Note: the PDK is modified. The flow below ran on ASAP7 with modified .lib files, in which the cells' delays, pin capacitances and power were randomly rescaled. The results are therefore not those of the original ASAP7. The other PDK files (.lef, .gds, wire RC) are unchanged.

--- config.mk ---
export PLATFORM = asap7
export DESIGN_NAME = booth4_seq_mult_ctrl_flat
export DESIGN_NICKNAME = d
export VERILOG_FILES = /design/src/rtl/booth4_seq_mult_ctrl_if.sv /design/src/rtl/booth4_seq_mult_ctrl.sv /design/src/flat_wrapper.sv
export SDC_FILE = /design/constraint.sdc
export NUM_CORES = 1
export LEC_CHECK = 0
export ABC_CLOCK_PERIOD_IN_PS = 540
export BC_NLDM_LIB_FILES = /design/modified/asap7sc7p5t_AO_RVT_FF_nldm_211120.lib /design/modified/asap7sc7p5t_INVBUF_RVT_FF_nldm_220122.lib /design/modified/asap7sc7p5t_OA_RVT_FF_nldm_211120.lib /design/modified/asap7sc7p5t_SIMPLE_RVT_FF_nldm_211120.lib /design/modified/asap7sc7p5t_SEQ_RVT_FF_nldm_220123.lib
export BUFFER_PORTS_ARGS = -buffer_cell BUFx2_ASAP7_75t_R
export CORE_UTILIZATION = 60
export CORNER = BC
export DETAILED_ROUTE_END_ITERATION = 6
export HOLD_SLACK_MARGIN = 3.0
export PLACE_DENSITY = 0.87
export SLEW_MARGIN = 20
export SYNTH_ARGS = -nofsm -noshare
export SYNTH_HDL_FRONTEND = slang
export SYNTH_SLANG_ARGS = --single-unit
--- constraint.sdc ---
# times in ps, capacitances in fF
create_clock -name sys_clk -period 540 [get_ports sys_clk]
set_input_delay 108 -clock sys_clk [delete_from_list [all_inputs] [get_ports sys_clk]]
set_output_delay 108 -clock sys_clk [all_outputs]
set_load 1 [all_outputs]
--- src/rtl/booth4_seq_mult_ctrl_if.sv ---
// Handshake bundle between a requester and the sequential radix-4 Booth multiplier.
// The requester side presents operands and accepts products; the multiplier side
// reports readiness, the resolved product and its busy status.
interface booth4_seq_mult_ctrl_if #(
  parameter int WIDTH = 16
);
  logic                 in_valid;
  logic                 in_ready;
  logic [WIDTH-1:0]     a;
  logic [WIDTH-1:0]     b;
  logic                 out_valid;
  logic                 out_ready;
  logic [2*WIDTH-1:0]   product;
  logic                 busy;

  modport master (
    output in_valid, a, b, out_ready,
    input  in_ready, out_valid, product, busy
  );

  modport slave (
    input  in_valid, a, b, out_ready,
    output in_ready, out_valid, product, busy
  );
endinterface

--- src/rtl/booth4_seq_mult_ctrl.sv ---
// Sequential 16x16 signed radix-4 Booth multiplier controller.
// A single 2*WIDTH-bit 4:2 compressor row is reused for WIDTH/4 cycles, each cycle
// folding two Booth partial products into a carry-save sum/carry pair; a final
// carry-propagate add produces the product, which is held until handed off.
// Negative partial products are formed as the ones' complement of the shifted
// multiple; their +1 corrections enter the row at bit 0, one as the carry-in of the
// row's internal first-level carry chain and one in the free LSB of the new carry vector.
module booth4_seq_mult_ctrl #(
  parameter int WIDTH = 16
) (
  input logic                   sys_clk,
  input logic                   sys_rst,
  booth4_seq_mult_ctrl_if.slave bus
);

  localparam int ITER  = WIDTH / 4;
  localparam int PW    = 2 * WIDTH;
  localparam int CNT_W = (ITER > 1) ? $clog2(ITER) : 1;

  typedef enum logic [1:0] {
    IDLE,
    COMPRESS,
    RESOLVE,
    DONE
  } state_t;

  state_t           state_q, state_d;
  logic [WIDTH-1:0] a_q, a_d;
  logic [WIDTH:0]   b_q, b_d;
  logic [PW-1:0]    sum_q, sum_d;
  logic [PW-1:0]    carry_q, carry_d;
  logic [PW-1:0]    product_q, product_d;
  logic [CNT_W-1:0] cnt_q, cnt_d;

  logic [PW-1:0]    a_ext;
  logic [PW-1:0]    pp_lo, pp_hi;
  logic             neg_lo, neg_hi;
  logic [PW-1:0]    s1, c1_sh;
  logic [PW-2:0]    c1, c2;
  logic [PW-1:0]    row_sum, row_carry;

  // Booth digit decode: returns {negate, shifted multiple}, the multiple already
  // complemented when the digit is negative (the +1 is added elsewhere).
  function automatic logic [PW:0] booth_pp(input logic [2:0]    trip,
                                           input logic [PW-1:0] mcand,
                                           input int unsigned   shamt);
    logic [PW-1:0] mag;
    logic          neg;
    mag = '0;
    neg = 1'b0;
    case (trip)
      3'b001, 3'b010: begin mag = mcand;      neg = 1'b0; end
      3'b011:         begin mag = mcand << 1; neg = 1'b0; end
      3'b100:         begin mag = mcand << 1; neg = 1'b1; end
      3'b101, 3'b110: begin mag = mcand;      neg = 1'b1; end
      default:        begin mag = '0;         neg = 1'b0; end
    endcase
    return {neg, neg ? ~(mag << shamt) : (mag << shamt)};
  endfunction

  // Shared compressor row: two Booth partial products for the current count plus
  // the registered carry-save pair reduced to a new sum/carry, top carries dropped.
  always_comb begin : row_comb
    int unsigned base;
    base  = 32'(cnt_q) << 2;
    a_ext = {{WIDTH{a_q[WIDTH-1]}}, a_q};
    {neg_lo, pp_lo} = booth_pp(b_q[base +: 3], a_ext, base);
    {neg_hi, pp_hi} = booth_pp(b_q[base + 2 +: 3], a_ext, base + 2);
    s1        = sum_q ^ carry_q ^ pp_lo;
    c1        = (sum_q[PW-2:0] & carry_q[PW-2:0]) |
                (sum_q[PW-2:0] & pp_lo[PW-2:0])   |
                (carry_q[PW-2:0] & pp_lo[PW-2:0]);
    c1_sh     = {c1, neg_lo};
    row_sum   = s1 ^ pp_hi ^ c1_sh;
    c2        = (s1[PW-2:0] & pp_hi[PW-2:0])    |
                (s1[PW-2:0] & c1_sh[PW-2:0])    |
                (pp_hi[PW-2:0] & c1_sh[PW-2:0]);
    row_carry = {c2, neg_hi};
  end

  // Next-state and handshake outputs; every register holds unless its state updates it.
  always_comb begin
    state_d       = state_q;
    a_d           = a_q;
    b_d           = b_q;
    sum_d         = sum_q;
    carry_d       = carry_q;
    cnt_d         = cnt_q;
    product_d     = product_q;
    bus.in_ready  = 1'b0;
    bus.out_valid = 1'b0;
    bus.busy      = 1'b1;
    case (state_q)
      IDLE: begin
        bus.in_ready = 1'b1;
        bus.busy     = 1'b0;
        if (bus.in_valid) begin
          a_d     = bus.a;
          b_d     = {bus.b, 1'b0};
          sum_d   = '0;
          carry_d = '0;
          cnt_d   = '0;
          state_d = COMPRESS;
        end
      end
      COMPRESS: begin
        sum_d   = row_sum;
        carry_d = row_carry;
        cnt_d   = cnt_q + 1'b1;
        if (cnt_q == CNT_W'(ITER - 1)) begin
          state_d = RESOLVE;
        end
      end
      RESOLVE: begin
        product_d = sum_q + carry_q;
        state_d   = DONE;
      end
      DONE: begin
        bus.out_valid = 1'b1;
        if (bus.out_ready) begin
          state_d = IDLE;
        end
      end
      default: begin
        state_d = IDLE;
      end
    endcase
  end

  assign bus.product = product_q;

  // State and datapath registers; reset abandons any operation in flight.
  always_ff @(posedge sys_clk or posedge sys_rst) begin
    if (sys_rst) begin
      state_q   <= IDLE;
      a_q       <= '0;
      b_q       <= '0;
      sum_q     <= '0;
      carry_q   <= '0;
      product_q <= '0;
      cnt_q     <= '0;
    end else begin
      state_q   <= state_d;
      a_q       <= a_d;
      b_q       <= b_d;
      sum_q     <= sum_d;
      carry_q   <= carry_d;
      product_q <= product_d;
      cnt_q     <= cnt_d;
    end
  end

endmodule

--- src/flat_wrapper.sv ---
// flat-port wrapper written by rule: the top's interface ports become plain ports
module booth4_seq_mult_ctrl_flat 
#(
  parameter int WIDTH = 16
)
  (sys_clk, sys_rst, bus_in_valid, bus_a, bus_b, bus_out_ready, bus_in_ready, bus_out_valid, bus_product, bus_busy);
  booth4_seq_mult_ctrl_if #(.WIDTH(WIDTH)) bus_i ();
  input logic sys_clk;
  input logic sys_rst;
  input wire logic [$bits(bus_i.in_valid)-1:0] bus_in_valid;
  input wire logic [$bits(bus_i.a)-1:0] bus_a;
  input wire logic [$bits(bus_i.b)-1:0] bus_b;
  input wire logic [$bits(bus_i.out_ready)-1:0] bus_out_ready;
  output wire logic [$bits(bus_i.in_ready)-1:0] bus_in_ready;
  output wire logic [$bits(bus_i.out_valid)-1:0] bus_out_valid;
  output wire logic [$bits(bus_i.product)-1:0] bus_product;
  output wire logic [$bits(bus_i.busy)-1:0] bus_busy;
  assign bus_i.in_valid = bus_in_valid;
  assign bus_i.a = bus_a;
  assign bus_i.b = bus_b;
  assign bus_i.out_ready = bus_out_ready;
  assign bus_in_ready = bus_i.in_ready;
  assign bus_out_valid = bus_i.out_valid;
  assign bus_product = bus_i.product;
  assign bus_busy = bus_i.busy;
  booth4_seq_mult_ctrl #(.WIDTH(WIDTH)) u_core (.sys_clk(sys_clk), .sys_rst(sys_rst), .bus(bus_i));
endmodule
--- asap7_excerpts/config.mk ---
# From asap7/config.mk (excerpt)
# The design's config.mk overrides what is set with ?=.
export DONT_USE_CELLS          = *x1p*_ASAP7* *xp*_ASAP7*
export DONT_USE_CELLS          += SDF* ICG*
export IO_PLACER_H             ?= M4
export IO_PLACER_V             ?= M5
export MIN_ROUTING_LAYER       ?= M2
export MIN_CLK_ROUTING_LAYER   ?= M4
export MAX_ROUTING_LAYER       ?= M7
--- asap7_excerpts/tech.lef ---
# From asap7/lef/asap7_tech_1x_201209.lef (excerpt)
LAYER M2
  TYPE ROUTING ;
  DIRECTION HORIZONTAL ;
  WIDTH 0.018 ;
  PITCH 0.045 0.036 ;
END M2
LAYER M3
  TYPE ROUTING ;
  DIRECTION VERTICAL ;
  PITCH 0.036 ;
  WIDTH 0.018 ;
END M3
LAYER M4
  TYPE ROUTING ;
  DIRECTION HORIZONTAL ;
  PITCH 0.048 ;
  WIDTH 0.024 ;
END M4
LAYER M5
  TYPE ROUTING ;
  DIRECTION VERTICAL ;
  PITCH 0.048 ;
  WIDTH 0.024 ;
END M5
LAYER M6
  TYPE ROUTING ;
  DIRECTION HORIZONTAL ;
  PITCH 0.064 ;
  WIDTH 0.032 ;
END M6
LAYER M7
  TYPE ROUTING ;
  DIRECTION VERTICAL ;
  PITCH 0.064 ;
  WIDTH 0.032 ;
  TYPE ROUTING ;
  DIRECTION VERTICAL ;
END M7
# From asap7/lef/asap7sc7p5t_28_R_1x_220121a.lef (excerpt)
SITE asap7sc7p5t
  CLASS CORE ;
  SIZE 0.054 BY 0.270 ;
END asap7sc7p5t
--- asap7_excerpts/setRC.tcl ---
# From asap7/setRC.tcl (excerpt)
# Resistance in kohm and capacitance in fF, per um of wire. Final timing uses extracted values instead.
set_layer_rc -layer M2 -resistance 4.62311E-02 -capacitance 1.84542E-01
set_layer_rc -layer M3 -resistance 3.63251E-02 -capacitance 1.53955E-01
set_layer_rc -layer M4 -resistance 2.03083E-02 -capacitance 1.89434E-01
set_layer_rc -layer M5 -resistance 1.93005E-02 -capacitance 1.71593E-01
set_layer_rc -layer M6 -resistance 1.18619E-02 -capacitance 1.76146E-01
set_layer_rc -layer M7 -resistance 1.25311E-02 -capacitance 1.47030E-01
set_wire_rc -signal -resistance 3.23151E-02 -capacitance 1.73323E-01
set_wire_rc -clock -resistance 5.13971E-02 -capacitance 1.44549E-01
--- asap7_excerpts/modified/cells.lib ---
/* modified .lib: these are not the original PDK's values */
/* Excerpt of the modified library that the flow read. Cells: for some kinds of gate, the type with
   the most total area after synthesis (run 1). Some cells of the worst setup path after synthesis
   (run 1) are included. Some of that path's arcs have their delay table, with only the index points
   near the path's slews and loads. Where several tables fit an arc's edges, the slowest sets its
   delay; tables that set no delay on this path are left out. The other tables are samples, cut to
   their first index points. Units and nominal conditions, the same in each file, are given once.
   Everything else is left out. */
/* /design/modified/asap7sc7p5t_AO_RVT_FF_nldm_211120.lib (modified) */
library (asap7sc7p5t_AO_RVT_FF_nldm_211120) {
  delay_model : table_lookup;
  capacitive_load_unit (1,ff);
  leakage_power_unit : "1pW";
  time_unit : "1ps";
  voltage_unit : "1V";
  nom_voltage : 0.77;
  lu_table_template (delay_template_7x7_x1) {
    variable_1 : input_net_transition;
    variable_2 : total_output_net_capacitance;
  }
  cell (AO21x1_ASAP7_75t_R) {
    area : 0.08748;
    leakage_power () {
      value : 73.8136;
    }
    pin (Y) {
      direction : output;
      function : "(A1 * A2) + (B)";
    }
    pin (A1) {
      direction : input;
      capacitance : 0.558007;
      rise_capacitance : 0.558007;
      fall_capacitance : 0.550437;
    }
    pin (A2) {
      direction : input;
      capacitance : 0.570756;
      rise_capacitance : 0.570756;
      fall_capacitance : 0.570601;
    }
    pin (B) {
      direction : input;
      capacitance : 0.571017;
      rise_capacitance : 0.564136;
      fall_capacitance : 0.571017;
    }
  }
  cell (AO221x1_ASAP7_75t_R) {
    area : 0.1458;
    pin (Y) {
      direction : output;
      function : "(A1 * A2) + (B1 * B2) + (C)";
      timing () {
        related_pin : "A2";
        timing_sense : positive_unate;
        timing_type : combinational;
        when : "(A1 * !B1 * !B2 * !C)";
        cell_rise (delay_template_7x7_x1) {
          index_1 ("5, 10, 20, 40");
          index_2 ("1.44, 2.88");
          values ( \
            "22.9725, 27.4849", \
            "23.9544, 28.4748", \
            "25.9426, 30.4375", \
            "29.398, 33.9524" \
          );
        }
      }
    }
    pin (A1) {
      direction : input;
      capacitance : 0.471958;
      rise_capacitance : 0.465192;
      fall_capacitance : 0.471958;
    }
    pin (A2) {
      direction : input;
      capacitance : 0.441191;
      rise_capacitance : 0.438631;
      fall_capacitance : 0.441191;
    }
    pin (B1) {
      direction : input;
      capacitance : 0.513392;
      rise_capacitance : 0.513379;
      fall_capacitance : 0.513392;
    }
    pin (B2) {
      direction : input;
      capacitance : 0.483827;
      rise_capacitance : 0.483827;
      fall_capacitance : 0.47926;
    }
    pin (C) {
      direction : input;
      capacitance : 0.480971;
      rise_capacitance : 0.474019;
      fall_capacitance : 0.480971;
    }
  }
}
/* /design/modified/asap7sc7p5t_INVBUF_RVT_FF_nldm_220122.lib (modified) */
library (asap7sc7p5t_INVBUF_RVT_FF_nldm_211120) {
  lu_table_template (delay_template_7x7_x1) {
    variable_1 : input_net_transition;
    variable_2 : total_output_net_capacitance;
  }
  cell (BUFx2_ASAP7_75t_R) {
    area : 0.0729;
    leakage_power () {
      value : 107.853;
    }
    pin (Y) {
      direction : output;
      function : "A";
    }
    pin (A) {
      direction : input;
      capacitance : 0.467404;
      rise_capacitance : 0.467404;
      fall_capacitance : 0.467132;
    }
  }
  cell (BUFx3_ASAP7_75t_R) {
    area : 0.08748;
    pin (Y) {
      direction : output;
      function : "A";
      timing () {
        related_pin : "A";
        timing_sense : positive_unate;
        timing_type : combinational;
        cell_rise (delay_template_7x7_x1) {
          index_1 ("5, 10, 20, 40");
          index_2 ("5.76, 11.52");
          values ( \
            "14.2283, 18.9052", \
            "15.5447, 20.2149", \
            "17.9471, 22.5795", \
            "21.1732, 25.8869" \
          );
        }
      }
    }
    pin (A) {
      direction : input;
      capacitance : 0.561746;
      rise_capacitance : 0.561626;
      fall_capacitance : 0.561746;
    }
  }
  cell (INVx1_ASAP7_75t_R) {
    area : 0.04374;
    leakage_power () {
      value : 42.7272;
    }
    pin (Y) {
      direction : output;
      function : "!A";
      timing () {
        related_pin : "A";
        timing_sense : negative_unate;
        timing_type : combinational;
        cell_rise (delay_template_7x7_x1) {
          index_1 ("10, 20");
          index_2 ("0.72, 1.44");
          values ( \
            "8.3986, 11.141", \
            "11.0317, 14.6743" \
          );
        }
      }
    }
    pin (A) {
      direction : input;
      capacitance : 0.69739;
      rise_capacitance : 0.697352;
      fall_capacitance : 0.69739;
    }
  }
}
/* /design/modified/asap7sc7p5t_OA_RVT_FF_nldm_211120.lib (modified) */
library (asap7sc7p5t_OA_RVT_FF_nldm_211120) {
  lu_table_template (delay_template_7x7_x1) {
    variable_1 : input_net_transition;
    variable_2 : total_output_net_capacitance;
  }
  power_lut_template (power_template_7x7_x1) {
    variable_1 : input_transition_time;
    variable_2 : total_output_net_capacitance;
  }
  cell (OA211x2_ASAP7_75t_R) {
    area : 0.11664;
    pin (Y) {
      direction : output;
      function : "(A1 * B * C) + (A2 * B * C)";
      timing () {
        related_pin : "B";
        timing_sense : positive_unate;
        timing_type : combinational;
        when : "(A1 * A2 * C)";
        cell_fall (delay_template_7x7_x1) {
          index_1 ("10, 20");
          index_2 ("1.44, 2.88, 5.76");
          values ( \
            "24.439, 27.0271, 31.1523", \
            "27.254, 29.8457, 33.9726" \
          );
        }
      }
    }
    pin (A1) {
      direction : input;
      capacitance : 0.481638;
      rise_capacitance : 0.477609;
      fall_capacitance : 0.481638;
    }
    pin (A2) {
      direction : input;
      capacitance : 0.507673;
      rise_capacitance : 0.50736;
      fall_capacitance : 0.507673;
    }
    pin (B) {
      direction : input;
      capacitance : 0.388945;
      rise_capacitance : 0.388945;
      fall_capacitance : 0.382959;
    }
    pin (C) {
      direction : input;
      capacitance : 0.398062;
      rise_capacitance : 0.398062;
      fall_capacitance : 0.390836;
    }
  }
  cell (OA21x2_ASAP7_75t_R) {
    area : 0.10206;
    leakage_power () {
      value : 120.761;
    }
    pin (Y) {
      direction : output;
      function : "(A1 * B) + (A2 * B)";
      internal_power () {
        related_pin : "B";
        when : "(!A1 * A2)";
        rise_power (power_template_7x7_x1) {
          index_1 ("5, 10");
          index_2 ("1.44, 2.88");
          values ( \
            "0.152559, 0.159619", \
            "0.148413, 0.155005" \
          );
        }
      }
    }
    pin (A1) {
      direction : input;
      capacitance : 0.550338;
      rise_capacitance : 0.543007;
      fall_capacitance : 0.550338;
    }
    pin (A2) {
      direction : input;
      capacitance : 0.577156;
      rise_capacitance : 0.577156;
      fall_capacitance : 0.577095;
    }
    pin (B) {
      direction : input;
      capacitance : 0.566326;
      rise_capacitance : 0.566326;
      fall_capacitance : 0.560034;
    }
  }
}
/* /design/modified/asap7sc7p5t_SIMPLE_RVT_FF_nldm_211120.lib (modified) */
library (asap7sc7p5t_SIMPLE_RVT_FF_nldm_250407) {
  lu_table_template (delay_template_7x7) {
    variable_1 : input_net_transition;
    variable_2 : total_output_net_capacitance;
  }
  power_lut_template (power_template_7x7) {
    variable_1 : input_transition_time;
    variable_2 : total_output_net_capacitance;
  }
  cell (AND2x2_ASAP7_75t_R) {
    area : 0.08748;
    cell_leakage_power : 74.0255;
    leakage_power () {
      value : 74.0255;
    }
    pin (Y) {
      direction : output;
      function : "(A * B)";
    }
    pin (A) {
      direction : input;
      capacitance : 0.576838;
      rise_capacitance : 0.576838;
      fall_capacitance : 0.565321;
    }
    pin (B) {
      direction : input;
      capacitance : 0.588551;
      rise_capacitance : 0.587662;
      fall_capacitance : 0.588551;
    }
  }
  cell (AND3x1_ASAP7_75t_R) {
    area : 0.08748;
    pin (Y) {
      direction : output;
      function : "(A * B * C)";
      timing () {
        related_pin : "C";
        timing_sense : positive_unate;
        timing_type : combinational;
        cell_fall (delay_template_7x7) {
          index_1 ("5, 10");
          index_2 ("0.72, 1.44, 2.88");
          values ( \
            "9.82249, 11.5026, 14.5389", \
            "11.2683, 12.9462, 15.9889" \
          );
        }
      }
    }
    pin (A) {
      direction : input;
      capacitance : 0.666388;
      rise_capacitance : 0.66547;
      fall_capacitance : 0.666388;
    }
    pin (B) {
      direction : input;
      capacitance : 0.624696;
      rise_capacitance : 0.624696;
      fall_capacitance : 0.613302;
    }
    pin (C) {
      direction : input;
      capacitance : 0.658325;
      rise_capacitance : 0.658325;
      fall_capacitance : 0.646148;
    }
  }
  cell (FAx1_ASAP7_75t_R) {
    area : 0.20412;
    cell_leakage_power : 148.339;
    leakage_power () {
      value : 148.339;
    }
    pin (CON) {
      direction : output;
      function : "(!A * !B) + (!A * !CI) + (!B * !CI)";
    }
    pin (SN) {
      direction : output;
      function : "(A * B * !CI) + (A * !B * CI) + (!A * B * CI) + (!A * !B * !CI)";
      timing () {
        related_pin : "A";
        timing_sense : positive_unate;
        timing_type : combinational;
        when : "(!B * CI)";
        cell_rise (delay_template_7x7) {
          index_1 ("10, 20");
          index_2 ("1.44, 2.88");
          values ( \
            "31.6066, 47.1312", \
            "33.2359, 48.8872" \
          );
        }
      }
    }
    pin (A) {
      direction : input;
      capacitance : 2.4928;
      rise_capacitance : 2.4928;
      fall_capacitance : 2.49051;
    }
    pin (B) {
      direction : input;
      capacitance : 2.73522;
      rise_capacitance : 2.73123;
      fall_capacitance : 2.73522;
    }
    pin (CI) {
      direction : input;
      capacitance : 2.01457;
      rise_capacitance : 2.01183;
      fall_capacitance : 2.01457;
    }
  }
  cell (NAND2x1_ASAP7_75t_R) {
    area : 0.08748;
    cell_leakage_power : 53.3066;
    leakage_power () {
      value : 53.3066;
    }
    pin (Y) {
      direction : output;
      function : "(!A) + (!B)";
      timing () {
        related_pin : "A";
        timing_sense : negative_unate;
        timing_type : combinational;
        cell_fall (delay_template_7x7) {
          index_1 ("10, 20");
          index_2 ("0.72, 1.44, 2.88");
          values ( \
            "8.48474, 10.6496, 14.5158", \
            "9.92074, 12.4179, 16.8308" \
          );
        }
      }
    }
    pin (A) {
      direction : input;
      capacitance : 0.927923;
      rise_capacitance : 0.927923;
      fall_capacitance : 0.898967;
    }
    pin (B) {
      direction : input;
      capacitance : 0.929273;
      rise_capacitance : 0.927888;
      fall_capacitance : 0.929273;
    }
  }
  cell (NOR2x1_ASAP7_75t_R) {
    area : 0.08748;
    cell_leakage_power : 34.8634;
    leakage_power () {
      value : 34.8634;
    }
    pin (Y) {
      direction : output;
      function : "(!A * !B)";
    }
    pin (A) {
      direction : input;
      capacitance : 1.10033;
      rise_capacitance : 1.06328;
      fall_capacitance : 1.10033;
    }
    pin (B) {
      direction : input;
      capacitance : 1.11523;
      rise_capacitance : 1.11523;
      fall_capacitance : 1.11325;
    }
  }
  cell (NOR2x2_ASAP7_75t_R) {
    area : 0.1458;
    pin (Y) {
      direction : output;
      function : "(!A * !B)";
      timing () {
        related_pin : "A";
        timing_sense : negative_unate;
        timing_type : combinational;
        cell_rise (delay_template_7x7) {
          index_1 ("10, 20");
          index_2 ("2.88, 5.76, 11.52");
          values ( \
            "15.4413, 21.2746, 32.7803", \
            "18.434, 24.9078, 36.5219" \
          );
        }
      }
    }
    pin (A) {
      direction : input;
      capacitance : 2.12939;
      rise_capacitance : 2.05917;
      fall_capacitance : 2.12939;
    }
    pin (B) {
      direction : input;
      capacitance : 2.24885;
      rise_capacitance : 2.24885;
      fall_capacitance : 2.24458;
    }
  }
  cell (OR2x2_ASAP7_75t_R) {
    area : 0.08748;
    cell_leakage_power : 105.731;
    leakage_power () {
      value : 105.731;
    }
    pin (Y) {
      direction : output;
      function : "(A) + (B)";
      timing () {
        related_pin : "A";
        timing_sense : positive_unate;
        timing_type : combinational;
        cell_rise (delay_template_7x7) {
          index_1 ("5, 10");
          index_2 ("1.44, 2.88");
          values ( \
            "21.8541, 25.4577", \
            "24.2419, 27.8362" \
          );
        }
      }
    }
    pin (A) {
      direction : input;
      capacitance : 0.67746;
      rise_capacitance : 0.662583;
      fall_capacitance : 0.67746;
    }
    pin (B) {
      direction : input;
      capacitance : 0.67501;
      rise_capacitance : 0.67501;
      fall_capacitance : 0.674336;
    }
  }
  cell (TIEHIx1_ASAP7_75t_R) {
    area : 0.04374;
    cell_leakage_power : 0.78701;
    leakage_power () {
      value : 0.78701;
    }
    pin (H) {
      direction : output;
      function : "1";
    }
  }
  cell (XNOR2x2_ASAP7_75t_R) {
    area : 0.16038;
    cell_leakage_power : 101.881;
    leakage_power () {
      value : 101.881;
    }
    pin (Y) {
      direction : output;
      function : "(A * B) + (!A * !B)";
      internal_power () {
        related_pin : "B";
        rise_power (power_template_7x7) {
          index_1 ("5, 10, 20");
          index_2 ("1.44, 2.88");
          values ( \
            "1.34532, 1.36655", \
            "1.33247, 1.35243", \
            "1.32468, 1.34504" \
          );
        }
      }
    }
    pin (A) {
      direction : input;
      capacitance : 1.08224;
      rise_capacitance : 1.07583;
      fall_capacitance : 1.08224;
    }
    pin (B) {
      direction : input;
      capacitance : 1.01434;
      rise_capacitance : 1.01434;
      fall_capacitance : 0.918217;
    }
  }
  cell (XOR2x2_ASAP7_75t_R) {
    area : 0.16038;
    pin (Y) {
      direction : output;
      function : "(A * !B) + (!A * B)";
      timing () {
        related_pin : "B";
        timing_sense : non_unate;
        timing_type : combinational;
        cell_rise (delay_template_7x7) {
          index_1 ("5, 10");
          index_2 ("1.44, 2.88");
          values ( \
            "28.9827, 32.1769", \
            "30.9784, 34.1817" \
          );
        }
      }
    }
    pin (A) {
      direction : input;
      capacitance : 0.995826;
      rise_capacitance : 0.918719;
      fall_capacitance : 0.995826;
    }
    pin (B) {
      direction : input;
      capacitance : 1.08174;
      rise_capacitance : 1.08174;
      fall_capacitance : 1.0752;
    }
  }
}
/* /design/modified/asap7sc7p5t_SEQ_RVT_FF_nldm_220123.lib (modified) */
library (asap7sc7p5t_SEQ_RVT_FF_nldm_220123) {
  lu_table_template (delay_template_7x7) {
    variable_1 : input_net_transition;
    variable_2 : total_output_net_capacitance;
  }
  power_lut_template (passive_power_template_7x1) {
    variable_1 : input_transition_time;
  }
  cell (DFFASRHQNx1_ASAP7_75t_R) {
    area : 0.37908;
    leakage_power () {
      value : 179.231;
    }
    pin (QN) {
      direction : output;
      function : "IQN";
      timing () {
        related_pin : "CLK";
        timing_sense : non_unate;
        timing_type : rising_edge;
        cell_rise (delay_template_7x7) {
          index_1 ("5, 10, 20");
          index_2 ("0.72, 1.44");
          values ( \
            "35.0967, 38.452", \
            "36.5361, 39.9009", \
            "39.1085, 42.4737" \
          );
        }
      }
    }
    pin (CLK) {
      direction : input;
      capacitance : 0.417616;
      rise_capacitance : 0.417616;
      fall_capacitance : 0.417455;
      internal_power () {
        when : "(!D * !RESETN * !SETN * !QN)";
        rise_power (passive_power_template_7x1) {
          index_1 ("5, 10, 20");
          values ( \
            "0.371295, 0.365923, 0.360719" \
          );
        }
      }
    }
    pin (D) {
      direction : input;
      capacitance : 0.517446;
      rise_capacitance : 0.517446;
      fall_capacitance : 0.515024;
    }
    pin (RESETN) {
      direction : input;
      capacitance : 0.666414;
      rise_capacitance : 0.666414;
      fall_capacitance : 0.664251;
    }
    pin (SETN) {
      direction : input;
      capacitance : 0.966502;
      rise_capacitance : 0.964551;
      fall_capacitance : 0.966502;
    }
    ff (IQN,IQNN) {
      clear : "!SETN";
      clocked_on : "CLK";
      next_state : "!D";
      preset : "!RESETN";
    }
  }
}
Results with the modified .lib:
# Yosys cells after proc, flatten, opt, wreduce, memory -nomap -nowiden
# Index checks and enable logic that the tools add are counted.
# totals
regBits	132
in_bits	36
out_inout_bits	35
elab_cells	78
# op_classes
addsub	3
n_eq_ne	19
shifts	4
n_mux	18
n_bitwise	16
n_reduce_logical	11
# op_table
op	count
one-hot mux 32 bit (2 select lines)	4
bitwise AND 31 bit	6
XOR 32 bit	4
bitwise OR 31 bit	4
2-to-1 mux 32 bit	3
NOT 32 bit	2
indexed part select 17 x 33 -> 3 bit	1
adder 32 bit	1
<< shifter 32 x 32 -> 32 bit	1
<< shifter 32 x 4 -> 32 bit	1
equality test 3 bit (second input constant)	6
indexed part select 17 x 5 -> 3 bit	1
equality test 3 x 2 -> 1 bit (second input constant)	4
2-to-1 mux 2 bit	4
one-hot mux 2 bit (4 select lines)	1
OR reduction 4 bit	2
equality test 2 bit (second input constant)	3
equality test 3 x 1 -> 1 bit (second input constant)	2
OR reduction 3 bit	2
adder 4 x 2 -> 5 bit (second input constant)	1
2-to-1 mux 1 bit	5
inequality test 2 bit (second input constant)	2
one-hot mux 2 bit (2 select lines)	1
AND reduction 2 bit	2
7 further kinds	8

# Depth between registers and ports, before layout
# Gate-level depths: netlist (run 1).
# logic_depth
word_depth	14
depth_mapped	19
mapped_depth_nobuf	16

# Worst setup path before layout (run 1)
# Ideal clock, no wire load.
# synth_path
kind	reg2reg
from	reg u_core.cnt_q[0]
to	reg u_core.sum_q[22]
setup_ps	5.0
arrival_ps	434.8
required_ps	535.0
setup_slack_ps	100.2
stages_incl_launch_ff	20
path_buffers	3
period_less_slack_ps	439.8
path_cell_list	DFFASRHQNx1 -> BUFx6f -> BUFx3 -> NAND2x1 -> OA211x2 -> NOR2x2 -> XNOR2x2 -> INVx1 -> BUFx3 -> AO221x1 -> OAI21x1 -> OA21x2 -> XOR2x2 -> FAx1 -> XNOR2x2 -> XNOR2x2 -> AND3x1 -> AO21x1 -> AO32x1 -> AO21x1
# synth_between
elab_chain_cells	12
word_cells_on_any_way	39
classes_between	1 x add/sub; 12 x eq/ne; 4 x shift; 7 x mux; 9 x bitwise; 6 x reduce/logical
# synth_rtl
item	line	text
from (decl)	booth4_seq_mult_ctrl.sv:33	logic [CNT_W-1:0] cnt_q, cnt_d;
from (signal assigned)	booth4_seq_mult_ctrl.sv:149	cnt_q <= cnt_d;
branches (longest 10 deep; another with adder 4 x 2 -> 5 bit)	-	
XOR 32 bit (*)	booth4_seq_mult_ctrl.sv:74	row_sum = s1 ^ pp_hi ^ c1_sh;
one-hot mux 32 bit (2 select lines) (*)	booth4_seq_mult_ctrl.sv:93	case (state_q)
to (signal assigned)	booth4_seq_mult_ctrl.sv:146	sum_q <= sum_d;
to (decl)	booth4_seq_mult_ctrl.sv:30	logic [PW-1:0] sum_q, sum_d;
# Every way passes the cells marked *.
# A chain may end at the register's enable or synchronous reset.

# Worst setup path after layout (run 1)
# layout_path
from	reg u_core.cnt_q[1]
to	reg u_core.sum_q[22]
# Same word-level chain as after synthesis.

# The excerpt's cells in the synthesized netlist (run 1)
# synth_cell_usage
cell_type	count	total_area_um2
DFFASRHQNx1	132	50.039
XNOR2x2	89	14.274
OA21x2	98	10.002
XOR2x2	57	9.142
AO21x1	98	8.573
FAx1	38	7.757
BUFx2	85	6.196
INVx1	132	5.774
NAND2x1	54	4.724
AND2x2	41	3.587
OA211x2	25	2.916
AND3x1	31	2.712
AO221x1	18	2.624
OR2x2	30	2.624
NOR2x1	26	2.274
BUFx3	12	1.050
NOR2x2	1	0.146
TIEHIx1	1	0.044
other types (27)	313	44.163
all cells	1281	178.620

# Slew, load and delay along the worst setup path after synthesis (run 1)
# Ideal clock, no wire load.
# synth_launch
kind	reg2reg
launch_clk_at_ps	0.0
# synth_arcs
cell_type	arc	edge_in_out	input_transition_ps	fanout	load_cap_fF	arc_delay_ps	out_arrival_ps
DFFASRHQNx1	CLK -> QN	rise -> rise	0.0	1	1.08	35.3	35.3
BUFx6f	A -> Y	rise -> rise	15.1	9	7.60	14.7	50.0
BUFx3	A -> Y	rise -> rise	9.8	10	6.13	15.8	65.8
NAND2x1	A -> Y	rise -> fall	13.5	1	0.38	7.9	73.7
OA211x2	B -> Y	fall -> fall	10.3	1	2.13	25.8	99.5
NOR2x2	A -> Y	fall -> rise	11.7	4	3.27	16.8	116.3
XNOR2x2	B -> Y	rise -> fall	22.0	6	3.96	39.2	155.4
INVx1	A -> Y	fall -> rise	18.0	2	1.39	13.7	169.2
BUFx3	A -> Y	rise -> rise	16.7	10	9.10	19.9	189.0
AO221x1	A2 -> Y	rise -> rise	18.8	2	1.62	26.2	215.2
OAI21x1	B -> Y	rise -> fall	16.0	1	0.58	7.7	222.9
OA21x2	A2 -> Y	fall -> fall	8.8	1	1.08	15.6	238.6
XOR2x2	B -> Y	fall -> rise	6.6	1	2.49	31.9	270.5
FAx1	A -> SN	rise -> rise	14.9	2	1.71	35.4	305.8
XNOR2x2	B -> Y	rise -> rise	40.5	2	2.03	35.3	341.2
XNOR2x2	B -> Y	rise -> fall	13.8	1	0.65	30.6	371.8
AND3x1	C -> Y	fall -> fall	9.1	1	0.57	10.6	382.4
AO21x1	B -> Y	fall -> fall	4.8	1	0.46	14.6	397.0
AO32x1	A3 -> Y	fall -> fall	6.2	1	0.57	22.2	419.2
AO21x1	B -> Y	fall -> fall	8.3	1	0.52	15.5	434.8
# synth_path_end
arrival_ps	434.8
required_ps	535.0
setup_slack_ps	100.2

Results with the modified .lib:
==> results summary, run 1 <==
The flow ran to the end, and the final reports show no timing, DRC or antenna violations. Traced cell by cell, the critical path runs through BUFx6f -> INVx4 -> BUFx3 -> AO211x2 -> NAND2x1 -> OR3x1 -> OAI21x1 -> AO221x1 -> OAI21x1 -> OA21x2 -> XOR2x2 -> FAx1 -> XNOR2x2 -> XNOR2x2 -> AND3x1 -> AO21x1 -> AO32x1 -> AO21x1. Once detail routing completed, the nets flagged for antenna violations numbered 0. The complex-gate fraction of the synthesized area came to 0.287. The total global routing track utilization came out at 0.119. The die footprint came out at around 370 µm². The count of buffers inserted at the top-level ports is 70. The final critical-path share of the clock period came out at 0.958. The shortest period the worst path allows came out at approximately 520 ps. The starting utilization of the core area is 0.610. The maximum net fanout on the critical path is 36. At the pin with the least slew margin, the transition time is roughly 230 ps. After synthesis, the cell types taking the most area are DFFASRHQNx1_ASAP7_75t_R (28%), XNOR2x2_ASAP7_75t_R (8.0%), OA21x2_ASAP7_75t_R (5.6%).

For this run, the leading register cell type out of synthesis is DFFASRHQNx1_ASAP7_75t_R. The net count reported at finish came out at about 1500. The hold path depth is 1. The average cell area after synthesis is roughly 0.14 µm².

Measured in cells, the most critical reg-to-reg path has a length of 18. The basic-gate share of the synthesized area counting and, or, nand and nor cells came out at 0.114. The antenna diode instance count is 0. The number of register bits inferred by synthesis came out at ~130. Data arrives at the worst endpoint at approximately 560 ps. In the routed layout, each cell is associated on average with a via count of around 8.1. The wire-length estimate of the detail-placed layout is around 2800 µm. Derived from the worst setup path, the maximum achievable clock frequency is about 1.9 GHz. The adder-cell share of the synthesized area is 0.0824. The floorplan core area came out at between 200 and 300 µm². The post-synthesis sequential area ratio is 0.280. The first-pass GRT wire length came out at ~5700 µm.

The count of boundary I/O pins is 71. The post-synthesis to final-layout area growth is 7.19%. After synthesis, the netlist uses between 40 and 50 different library cells. Ranked by instance count, the synthesized netlist is headed by DFFASRHQNx1_ASAP7_75t_R (132), INVx1_ASAP7_75t_R (132), AO21x1_ASAP7_75t_R (98), OA21x2_ASAP7_75t_R (98), XNOR2x2_ASAP7_75t_R (89). The number of placement rows is between 60 and 70. The largest single stage delay on the critical path is 48 ps. Clock latency on the worst-skew pair, taken at its later pin, is around 54 ps. The total via count in the routed design is approximately 13000. Measured against its own limit, the worst slew margin works out to 0.291. The average wire per standard cell came out at about 2.3 µm. The number of instances in the placed design came out at roughly 1500. The post-detailed-routing wire length is roughly 3600 µm. The top cell type's share of synthesized area is 0.280. For this run, design rule violations remaining after detail routing come to 0. The tree is rooted in a BUFx4_ASAP7_75t_R. The number of buffers inserted during clock tree synthesis is 17. The worst setup path is launched from a register. The aggregate global routing overflow is 0. The count of final hold-check violations came to 0.

The vertical extent of the die came out at 19.3 µm. STA classifies the critical path endpoint as a register. The data required time of the critical path came out at a little under 600 ps. Synthesis produced roughly 1300 cells. The first routing iteration left between 400 and 500 violations. The slowest stage of the critical path is the AO211x2_ASAP7_75t_R cell. The number of pins exceeding their max-slew limit in the final report came out at 0.

The type of the worst setup path is reg2reg. Setup repair after global routing left no endpoint under its margin. The path class of the tightest hold or removal check is reg2reg. The parity-gate share of the synthesized area counting xor and xnor cells came out at 0.159. The number of buffers on the longest clock path came out at 2.

The H-tree depth is 4. Summing all placed instances gives a cell area of around 190 µm². The dominant combinational cell family by area after synthesis is compound AO/OA/AOI/OAI gates. The setup TNS is 0 ps.

The final weighted congestion of routability-driven global placement is roughly 0.60. The share of final-layout standard cells stronger than drive strength 1 came out at 0.387. The setup-violating endpoint count in the final report came out at 0. The cell type with the largest total area after synthesis is DFFASRHQNx1_ASAP7_75t_R.

After clock tree synthesis, the clock-pin slew on the worst setup and hold paths is 10 ps. Between clock sinks in the finished design, the worst skew comes to 7.67 ps. The TritonCTS clock tree is built. The clock drives ~130 sinks. The via count of the first global-routing pass came out at around 11000. The async set or reset register ratio after synthesis is 1.00. With fillers left out, the area of the finished cells amounts to between 150 and 200 µm². The first-pass detailed-route iteration total is 4. The x dimension of the die is slightly below 20 µm.

The number of maximum-capacitance constraint violations is 0. The number of standard cells in the layout, taps in and fillers out is around 1600. The largest net degree at the start of global routing is 70. Fill cells in the final layout number approximately 1400. The synthesized cell area is 179 µm². The synthesis warning total came out at 1.
layout make-up:
cell class	count	area, µm²	share of cell area
multi-input cells	911	115	0.598
well taps	126	3.67	0.0192
inverters	134	5.99	0.0313
clock buffers	22	4.23	0.0221
tie cells	132	5.77	0.0302
flip-flops and latches	132	50.0	0.261
repair buffers	85	6.53	0.0341
clock inverters	10	0.700	0.00366
path summary, 6_finish.rpt:
path	from	end	slack [ps]
hold / removal	u_core.sum_q[31]	u_core.sum_q[31]	37
setup reg to reg	u_core.cnt_q[1]	u_core.sum_q[22]	23
hold reg to reg	u_core.sum_q[31]	u_core.sum_q[31]	37
setup / recovery	u_core.cnt_q[1]	u_core.sum_q[22]	23
min in group asynchronous	sys_rst	u_core.b_q[14]	90
max in group asynchronous	sys_rst	u_core.carry_q[31]	341
critical path: cells and delay by family (launching register included):
| family | cells | cell delay (ps) |
|---|---|---|
| compound gates | 8 | 185 |
| xor+xnor | 3 | 101 |
| fa+ha+maj | 1 | 39 |
| buf+inv | 3 | 47 |
| flops | 1 | 45 |
| simple gates | 3 | 74 |
state kept, by name (all words and copies together), names as in the netlist:
register            cells
u_core.sum_q           32
u_core.cnt_q            2
u_core.b_q             16
u_core.carry_q         32
u_core.a_q             16
u_core.bus.product     32
u_core.state_q          2
per-stage QoR:
stage | hold slack [ps] | setup WS, ps | util
2_1_floorplan | 35.3 | 100 | -
3_3_place_gp | 36.5 | 26.5 | 0.635
3_5_place_dp | 37.4 | 18.4 | 0.635
4_1_cts | 37.6 | 16.7 | 0.652
5_1_grt | 38.2 | 15.3 | 0.653
6_report | 37.2 | 22.6 | 0.653
repair_timing:
item / 4_1_cts / 5_1_grt
gates resized for setup: 0 / 1
hold buffers: 0 / 0
setup endpoints to repair: 0 / 1
setup buffers: 0 / 3
kinds of logic (layout without fill, tap and decap cells):
| family | Yosys count | count (layout) |
|---|---|---|
| and+or+nand+nor | 226 | 226 |
| other | 1 | 132 |
| xor gates and xnor gates | 174 | 174 |
| adders and majority gates | 91 | 91 |
| DFF | 132 | 132 |
| buffers and inverters | 237 | 251 |
| AOI/OAI and AO/OA | 420 | 420 |
layer usage:
metal	routed length [µm]	part of all wire	track usage
M3	1920	0.54	0.260
M4	453	0.13	0.0257
M7	0	0	0
M6	0	0	0
M5	67	0.019	0.0210
M2	1150	0.32	0.271
cells in the final DEF, fill, tap and decap left out, drive strengths merged:
cell,instances
XOR2,57
XNOR2,117
AO22,5
AO211,13
AOI21,17
OAI22,29
OA21,98
AOI221,9
AND5,1
OA22,7
AO21,98
AO222,1
OR4,3
INV,144
FA,38
AND2,41
AND4,8
OR2,30
AO32,41
AOI22,20
TIEHI,132
DFFASRHQN,132
NOR2,27
AND3,31
AO221,19
OA31,6
OAI21,15
OR3,27
NOR3,2
AOI211,11
MAJ,53
OA211,25
AO31,5
NAND2,56
OA33,1
BUF,107
Power of run 1 is not shown: default switching activity piles up to over one toggle a cycle in this logic, so the estimate is an artifact.
==> run 2: changes to the inputs <==
--- a/config.mk
+++ b/config.mk
@@ -6,5 +6,5 @@
 export NUM_CORES = 1
 export LEC_CHECK = 0
-export ABC_CLOCK_PERIOD_IN_PS = 540
+export ABC_CLOCK_PERIOD_IN_PS = 520
 export BC_NLDM_LIB_FILES = /design/modified/asap7sc7p5t_AO_RVT_FF_nldm_211120.lib /design/modified/asap7sc7p5t_INVBUF_RVT_FF_nldm_220122.lib /design/modified/asap7sc7p5t_OA_RVT_FF_nldm_211120.lib /design/modified/asap7sc7p5t_SIMPLE_RVT_FF_nldm_211120.lib /design/modified/asap7sc7p5t_SEQ_RVT_FF_nldm_220123.lib
 export BUFFER_PORTS_ARGS = -buffer_cell BUFx2_ASAP7_75t_R
@@ -13,5 +13,5 @@
 export DETAILED_ROUTE_END_ITERATION = 6
 export HOLD_SLACK_MARGIN = 3.0
-export PLACE_DENSITY = 0.87
+export PLACE_DENSITY_LB_ADDON = 0.08
 export SLEW_MARGIN = 20
 export SYNTH_ARGS = -nofsm -noshare
==> constraint.sdc (replaced) <==
# times in ps, capacitances in fF
create_clock -name sys_clk -period 520 [get_ports sys_clk]
set_input_delay 52 -clock sys_clk [delete_from_list [all_inputs] [get_ports sys_clk]]
set_output_delay 52 -clock sys_clk [all_outputs]
set_load 1 [all_outputs]
Results with the modified .lib:
==> run 2 against run 1 <==
Net effect:
- register-to-register slack is essentially flat
- flip-flop and latch count stayed put
- global-route usage grew 0.62 points
- fmax rose by 3.8%
- worst setup slack worse by 0.93 ps
- non-clock buffer count is 2 lower
- sequential share of layout area shrank 0.054 points
- die area unchanged
- critical path type unchanged
==> results summary, run 2 (synthesis results as in run 1) <==
STA classifies the critical path startpoint as a register. The pre-CTS setup slack came out at roughly 28 ps. In this run, CTS created clock tree buffers numbering 17. In the detailed route, the total length drawn on M3 is 1970 µm.

The count of boundary I/O pins came out at a little over 70. The type of the worst setup path is reg2reg. Setup repair after global routing left no endpoint under its margin. The critical path's largest stage delay is 57 ps.

The DRC marker count from the first detailed-route iteration came out at around 420. In this run the most critical hold path is launched from bus_out_ready. The final critical-path share of the clock period came out at 0.958. The average wire per standard cell came out at around 2.4 µm. The repair_antennas step left the layout with diodes totalling 0.

The cell count along the critical path is 17. Headroom to the max-slew limit came out at 0.389. The x dimension of the die is around 19 µm. Setup total negative slack on the finished layout was measured at 0 ps.

At the end of the flow the core is filled with cells to 0.655. The routed layout has 12241 vias. The first-pass detailed-route iteration total came out at 4. The path class of the tightest hold or removal check is in2reg. The library cell contributing the largest single delay on the critical path is DFFASRHQNx1_ASAP7_75t_R. The share of final-layout standard cells stronger than drive strength 1 is 0.386. The count of unresolved DRC violations after routing came out at 0. The critical path data arrival time is roughly 540 ps. The clock-pin slew of the registers on the worst-case setup and hold paths is around 9.5 ps. The setup-violating endpoint count in the final report came out at 0. The largest net degree at the start of global routing came out at around 130. The number of maximum-capacitance constraint violations came out at 0. The number of buffers added for setup after CTS is 0. The count of nets left with antenna violations after detail routing came out at 0. Grouping stages by cell kind, the critical path spends the most delay in compound AO/OA/AOI/OAI gates. The number of buffers and inverters on the critical path came out at 1.

The number of pins exceeding their max-slew limit in the final report came out at 0. Traced cell by cell, the critical path runs through BUFx6f -> AND2x2 -> AO211x2 -> NAND2x1 -> OR3x1 -> OAI21x1 -> AO221x1 -> OAI21x1 -> OA21x2 -> XOR2x2 -> FAx1 -> XNOR2x2 -> XNOR2x2 -> AND3x1 -> AO21x1 -> AO32x1 -> AO21x1. In the final design database the tool counted 1485 nets. In this run the clock root is driven by a BUFx4_ASAP7_75t_R. The final layout contains routed wiring with a total length of approximately 3700 µm. The count of clock tree sinks is roughly 130.

The final weighted congestion of routability-driven global placement is a little over 0.6. The H-tree depth is 4. The starting utilization of the core area came out at 0.610.

The placed cell area is between 150 and 200 µm². The startpoint identified for the worst register-to-register timing path is u_core.cnt_q[0]. The worst setup path is captured at a register. Wire segments on M4 add up to 399 µm in the final route. The count of final hold-check violations was 0. The smallest setup slack after layout came out at 21.7 ps.

For hold timing, the worst endpoint is u_core.state_q[1]. The slew at the pin closest to its max-slew limit is around 200 ps. The first-pass GRT wire length is around 5900 µm. The count of fill cells added during filler insertion is 1580. Leaving out fill and tap cells, the most frequent cells in the layout are DFFASRHQNx1_ASAP7_75t_R (132), TIEHIx1_ASAP7_75t_R (132), INVx1_ASAP7_75t_R (131). The detailed-placement wirelength estimate is between 2000 and 3000 µm. The data required time of the critical path is 566 ps. Compared with the post-synthesis result, the final layout area differs by 7.41%. The count of buffers inserted at the top-level ports came out at 70. The via count of the first global-routing pass is about 11000. The final clock skew is between 4 and 5 ps. The total global routing track utilization is 0.125. In this run the standard cell core region covers 293 µm². Dividing the detail-routed via count by the number of cells gives just under 8. The aggregate global routing overflow is 0. The path depth of the worst reg2reg path is 17. The run finished with clean final reports. The post-route cell area is around 190 µm². The number of cells upsized or downsized after cts came out at 0. The die footprint came out at 371 µm².

The number of buffers on the longest clock path is 2. The fmax is 2.01 GHz. The setup slack on the worst flop-to-flop path came out at 22 ps.

The maximum net fanout on the critical path came out at 50. TritonCTS built the clock tree. The number of placement rows is 63. The smallest clock period supported by the final layout is computed as 498 ps. The clock insertion delay at the later pin of the skew report came out at ~50 ps. For this block, wires on M2 add up to roughly 1300 µm. The hold path depth came out at 2. The vertical extent of the die came out at 19.3 µm. The capture point of the worst reg-to-reg path is u_core.sum_q[22].

The count of hold-fix buffers inserted at cts came out at 0.
==> run 2: how the worst max path moves through the flow <==
stage	slack [ps]	endpoint	start
detailed placement	28	u_core.sum_q[22]	u_core.cnt_q[0]
CTS	26	u_core.sum_q[22]	u_core.cnt_q[0]
global placement	33	u_core.sum_q[22]	u_core.cnt_q[0]
floorplan	80	u_core.sum_q[22]	u_core.cnt_q[0]
finish	22	u_core.sum_q[22]	u_core.cnt_q[0]
global route	9	u_core.sum_q[22]	u_core.cnt_q[0]
==> run 2: cell type report <==
class / instances / area, µm² / area share
inverter: 134 / 5.98 / 0.0312
tap: 126 / 3.67 / 0.0192
timing repair buffer: 83 / 6.36 / 0.0331
tie: 132 / 5.77 / 0.0301
clock buffer: 24 / 4.91 / 0.0256
sequential: 132 / 50.0 / 0.261
clock inverter: 8 / 0.539 / 0.00281
multi-input combinational: 911 / 115 / 0.597
==> run 2: layer usage <==
layer | track usage | up-vias | share of wire
M1 | - | 4445 | -
M6 | 0 | 0 | 0.0011
M3 | 0.270 | 820 | 0.53
M7 | 0 | - | 0
M4 | 0.0305 | 61 | 0.11
M5 | 0.0227 | 2 | 0.017
M2 | 0.285 | 6913 | 0.34
==> run 2: through the flow <==
stage,hold slack [ps],instances
final,8.86,1550
after global routing,5.00,1550
after floorplan,35.3,1412
after global placement,36.9,1518
after CTS,5.76,1550
after detailed placement,37.7,1518
==> run 2: worst reg2reg max path, stage by stage, from the launching register on <==
cell and delay [ps]:
DFFASRHQNx1_ASAP7_75t_R 57, BUFx6f_ASAP7_75t_R 26, AND2x2_ASAP7_75t_R 24, AO211x2_ASAP7_75t_R 34, NAND2x1_ASAP7_75t_R 21, OR3x1_ASAP7_75t_R 42, OAI21x1_ASAP7_75t_R 23, AO221x1_ASAP7_75t_R 37
OAI21x1_ASAP7_75t_R 8, OA21x2_ASAP7_75t_R 17, XOR2x2_ASAP7_75t_R 33, FAx1_ASAP7_75t_R 39, XNOR2x2_ASAP7_75t_R 37, XNOR2x2_ASAP7_75t_R 31, AND3x1_ASAP7_75t_R 11, AO21x1_ASAP7_75t_R 15
AO32x1_ASAP7_75t_R 22, AO21x1_ASAP7_75t_R 17
Power of run 2 is left out for the same reason.
==> run 3: changes to the inputs <==
- PLACE_DENSITY: unset -> 0.88
- PLACE_DENSITY_LB_ADDON: 0.08 -> unset
Results with the modified .lib:
==> run 3 against run 2 <==
Net effect:
- critical path depth down 1
- fmax down 2.6%
- non-clock buffer count unchanged
- register-to-register slack worse by 13 ps
- count of clock-buffer cells in the layout up 1
- routed wire length down 3.4%
- via count up 1.2%
- worst setup slack worse by 13 ps
- critical path type unchanged
- largest cell class unchanged
==> results summary, run 3 (synthesis results as in run 1) <==
Setup total negative slack on the finished layout was measured at 0 ps. The antenna diode instance count is 0. The final clock skew came out at 6.16 ps. Summing all multi-input logic gate instances after layout gives about 110 µm².

The critical path data arrival time came out at approximately 560 ps. The critical path's top delay family is XOR/XNOR gates. In the layout the commonest cells are DFFASRHQNx1_ASAP7_75t_R (132), TIEHIx1_ASAP7_75t_R (132), INVx1_ASAP7_75t_R (130). The count of hold-fix buffers inserted at cts came out at 0. After detailed routing, the number of remaining DRC violations is 0. The detailed-placement wirelength estimate came out at ~2700 µm.

The core region is approximately 290 µm². The H-tree depth came out at 4. For this block, the initial DRC count from the detailed router was ~400. The area growth from synthesis to layout is 7.55%. Among the stages of the critical path, the cell type that occurs most often is XNOR2x2_ASAP7_75t_R. The count of final hold-check violations came out at 0. The number of buffers and inverters on the critical path came out at 2.

The final weighted congestion of routability-driven global placement is 0.600. The number of pins exceeding their max-slew limit in the final report is 0. The category of the worst setup path launch point is a register. The count of clock tree sinks came out at around 130. The run finished with clean final reports. Summed over all layers, the global routing overflow is 0. The library cell contributing the largest single delay on the critical path is DFFASRHQNx1_ASAP7_75t_R. Setup violations remaining at the end of the flow were counted as 0.

Setup repair after global routing left no endpoint under its margin. The maximum net fanout on the critical path came out at 17. The shortest period the worst path allows is 511 ps. For this block, the via count after detailed routing is 12383. The worst setup path is of the reg2reg kind. In this run the worst hold path is classified as in2reg. The first-pass detailed-route iteration total is 4. The initial utilization of the core area, before any placement, comes to 0.610. TritonCTS created 17 clock buffers. The clock-pin slew of the registers on the worst-case setup and hold paths is ~9.1 ps. The tree is rooted in a BUFx4_ASAP7_75t_R. TritonCTS built the clock tree.

The via density per instance is 7.99. The critical path's largest stage delay is approximately 59 ps. The total area of sequential cells is 50.0 µm². STA classifies the critical path endpoint as a register.

Static timing analysis puts the maximum clock frequency at just under 2 GHz. The largest net degree at the start of global routing is roughly 70. The total global routing track utilization is 0.120. The first-pass GRT wire length came out at approximately 5700 µm.

The data required time of the critical path is between 500 and 600 ps. In the finished design, the share of the clock period the worst path needs comes to 0.984. In this run the deepest clock path goes through 2 buffers. The final core area utilization is 0.656.

Pin placement for this block handled 71 I/O pins. Dividing the detail-routed wire length by the instance count gives ~2.3 µm. The slew at the pin closest to its max-slew limit came out at 189 ps. The net count of the finished layout is roughly 1500. The vertical extent of the die came out at 19.3 µm.

The count of nets left with antenna violations after detail routing came out at 0. The via count of the first global-routing pass came out at 11249. The count of fill cells added during filler insertion is approximately 1400. Input and output buffers added on the ports amount to 70. The worst slew margin relative to its limit came out at 0.410. Walking the worst path, the cells encountered are INVx4 -> NAND2x1 -> OA22x2 -> XNOR2x2 -> INVx2 -> AO221x1 -> OAI21x1 -> OA21x2 -> XOR2x2 -> FAx1 -> XNOR2x2 -> XNOR2x2 -> AND3x1 -> AO21x1 -> AO32x1 -> AO21x1.

The smallest setup slack after layout came out at between 8 and 9 ps. In the final layout, the share of cells above drive strength 1 is 0.386. Wires add up to between 3000 and 4000 µm. The clock insertion delay at the later pin of the skew report is ~54 ps. The setup slack on the worst flop-to-flop path is about 8.5 ps. The die footprint came out at about 370 µm². The number of maximum-capacitance constraint violations came out at 0.

The number of placement rows came out at 63. The pre-CTS setup slack is between 0.6 and 0.7 ps. The die is 19.3 µm wide.
-- run 3: worst reg2reg max path, delay by kind of cell, from the launching register on --
family	cells	stage delay, ps
AND/OR/NAND/NOR	2	37
adder cells (fa/ha/maj)	1	39
buffers and inverters	2	74
flip-flops	1	59
XOR/XNOR	4	154
AO/OA/AOI/OAI	7	140
-- run 3: cell type report --
cell class / instances / area share
inverter: 134 / 0.0312
tie: 132 / 0.0301
multi-input combinational: 911 / 0.596
timing repair buffer: 83 / 0.0331
clock inverter: 6 / 0.00220
clock buffer: 25 / 0.0277
sequential: 132 / 0.260
tap: 126 / 0.0191
-- run 3: worst paths after layout --
| path | start | endpoint | depth (start not counted) |
|---|---|---|---|
| max | u_core.cnt_q[0] | u_core.sum_q[22] | 16 |
| min | bus_out_ready | u_core.state_q[1] | 2 |
| max reg2reg | u_core.cnt_q[0] | u_core.sum_q[22] | 16 |
| min reg2reg | u_core.sum_q[31] | u_core.sum_q[31] | 1 |
| max in group asynchronous | sys_rst | u_core.bus.product[22] | 3 |
| min in group asynchronous | sys_rst | u_core.b_q[11] | 2 |
-- run 3: routing by layer --
metal / vias to the layer above / GRT usage / wire (µm)
M5: 2 / 0.0231 / 76
M3: 969 / 0.259 / 1900
M2: 6876 / 0.274 / 1160
M7: - / 0 / 0
M1: 4449 / - / -
M4: 87 / 0.0280 / 459
M6: 0 / 0 / 2
-- run 3: stage by stage --
stage / area [µm²] / hold slack [ps] / std cells
global route: 192 / 4.08 / 1549
CTS: 192 / 4.10 / 1548
finish: 192 / 6.67 / 1549
global placement: 186 / 36.6 / 1517
floorplan: 184 / 35.3 / 1412
detailed placement: 186 / 37.2 / 1517
-- run 3: repair_timing --
| item | 4_1_cts | 5_1_grt |
|---|---|---|
| pin swaps | 0 | 1 |
| hold endpoints to repair | 0 | 0 |
| endpoints found under the setup margin | 1 | 2 |
| setup buffers | 0 | 1 |
| gates resized for setup | 1 | 0 |
Power of run 3 is left out for the same reason.
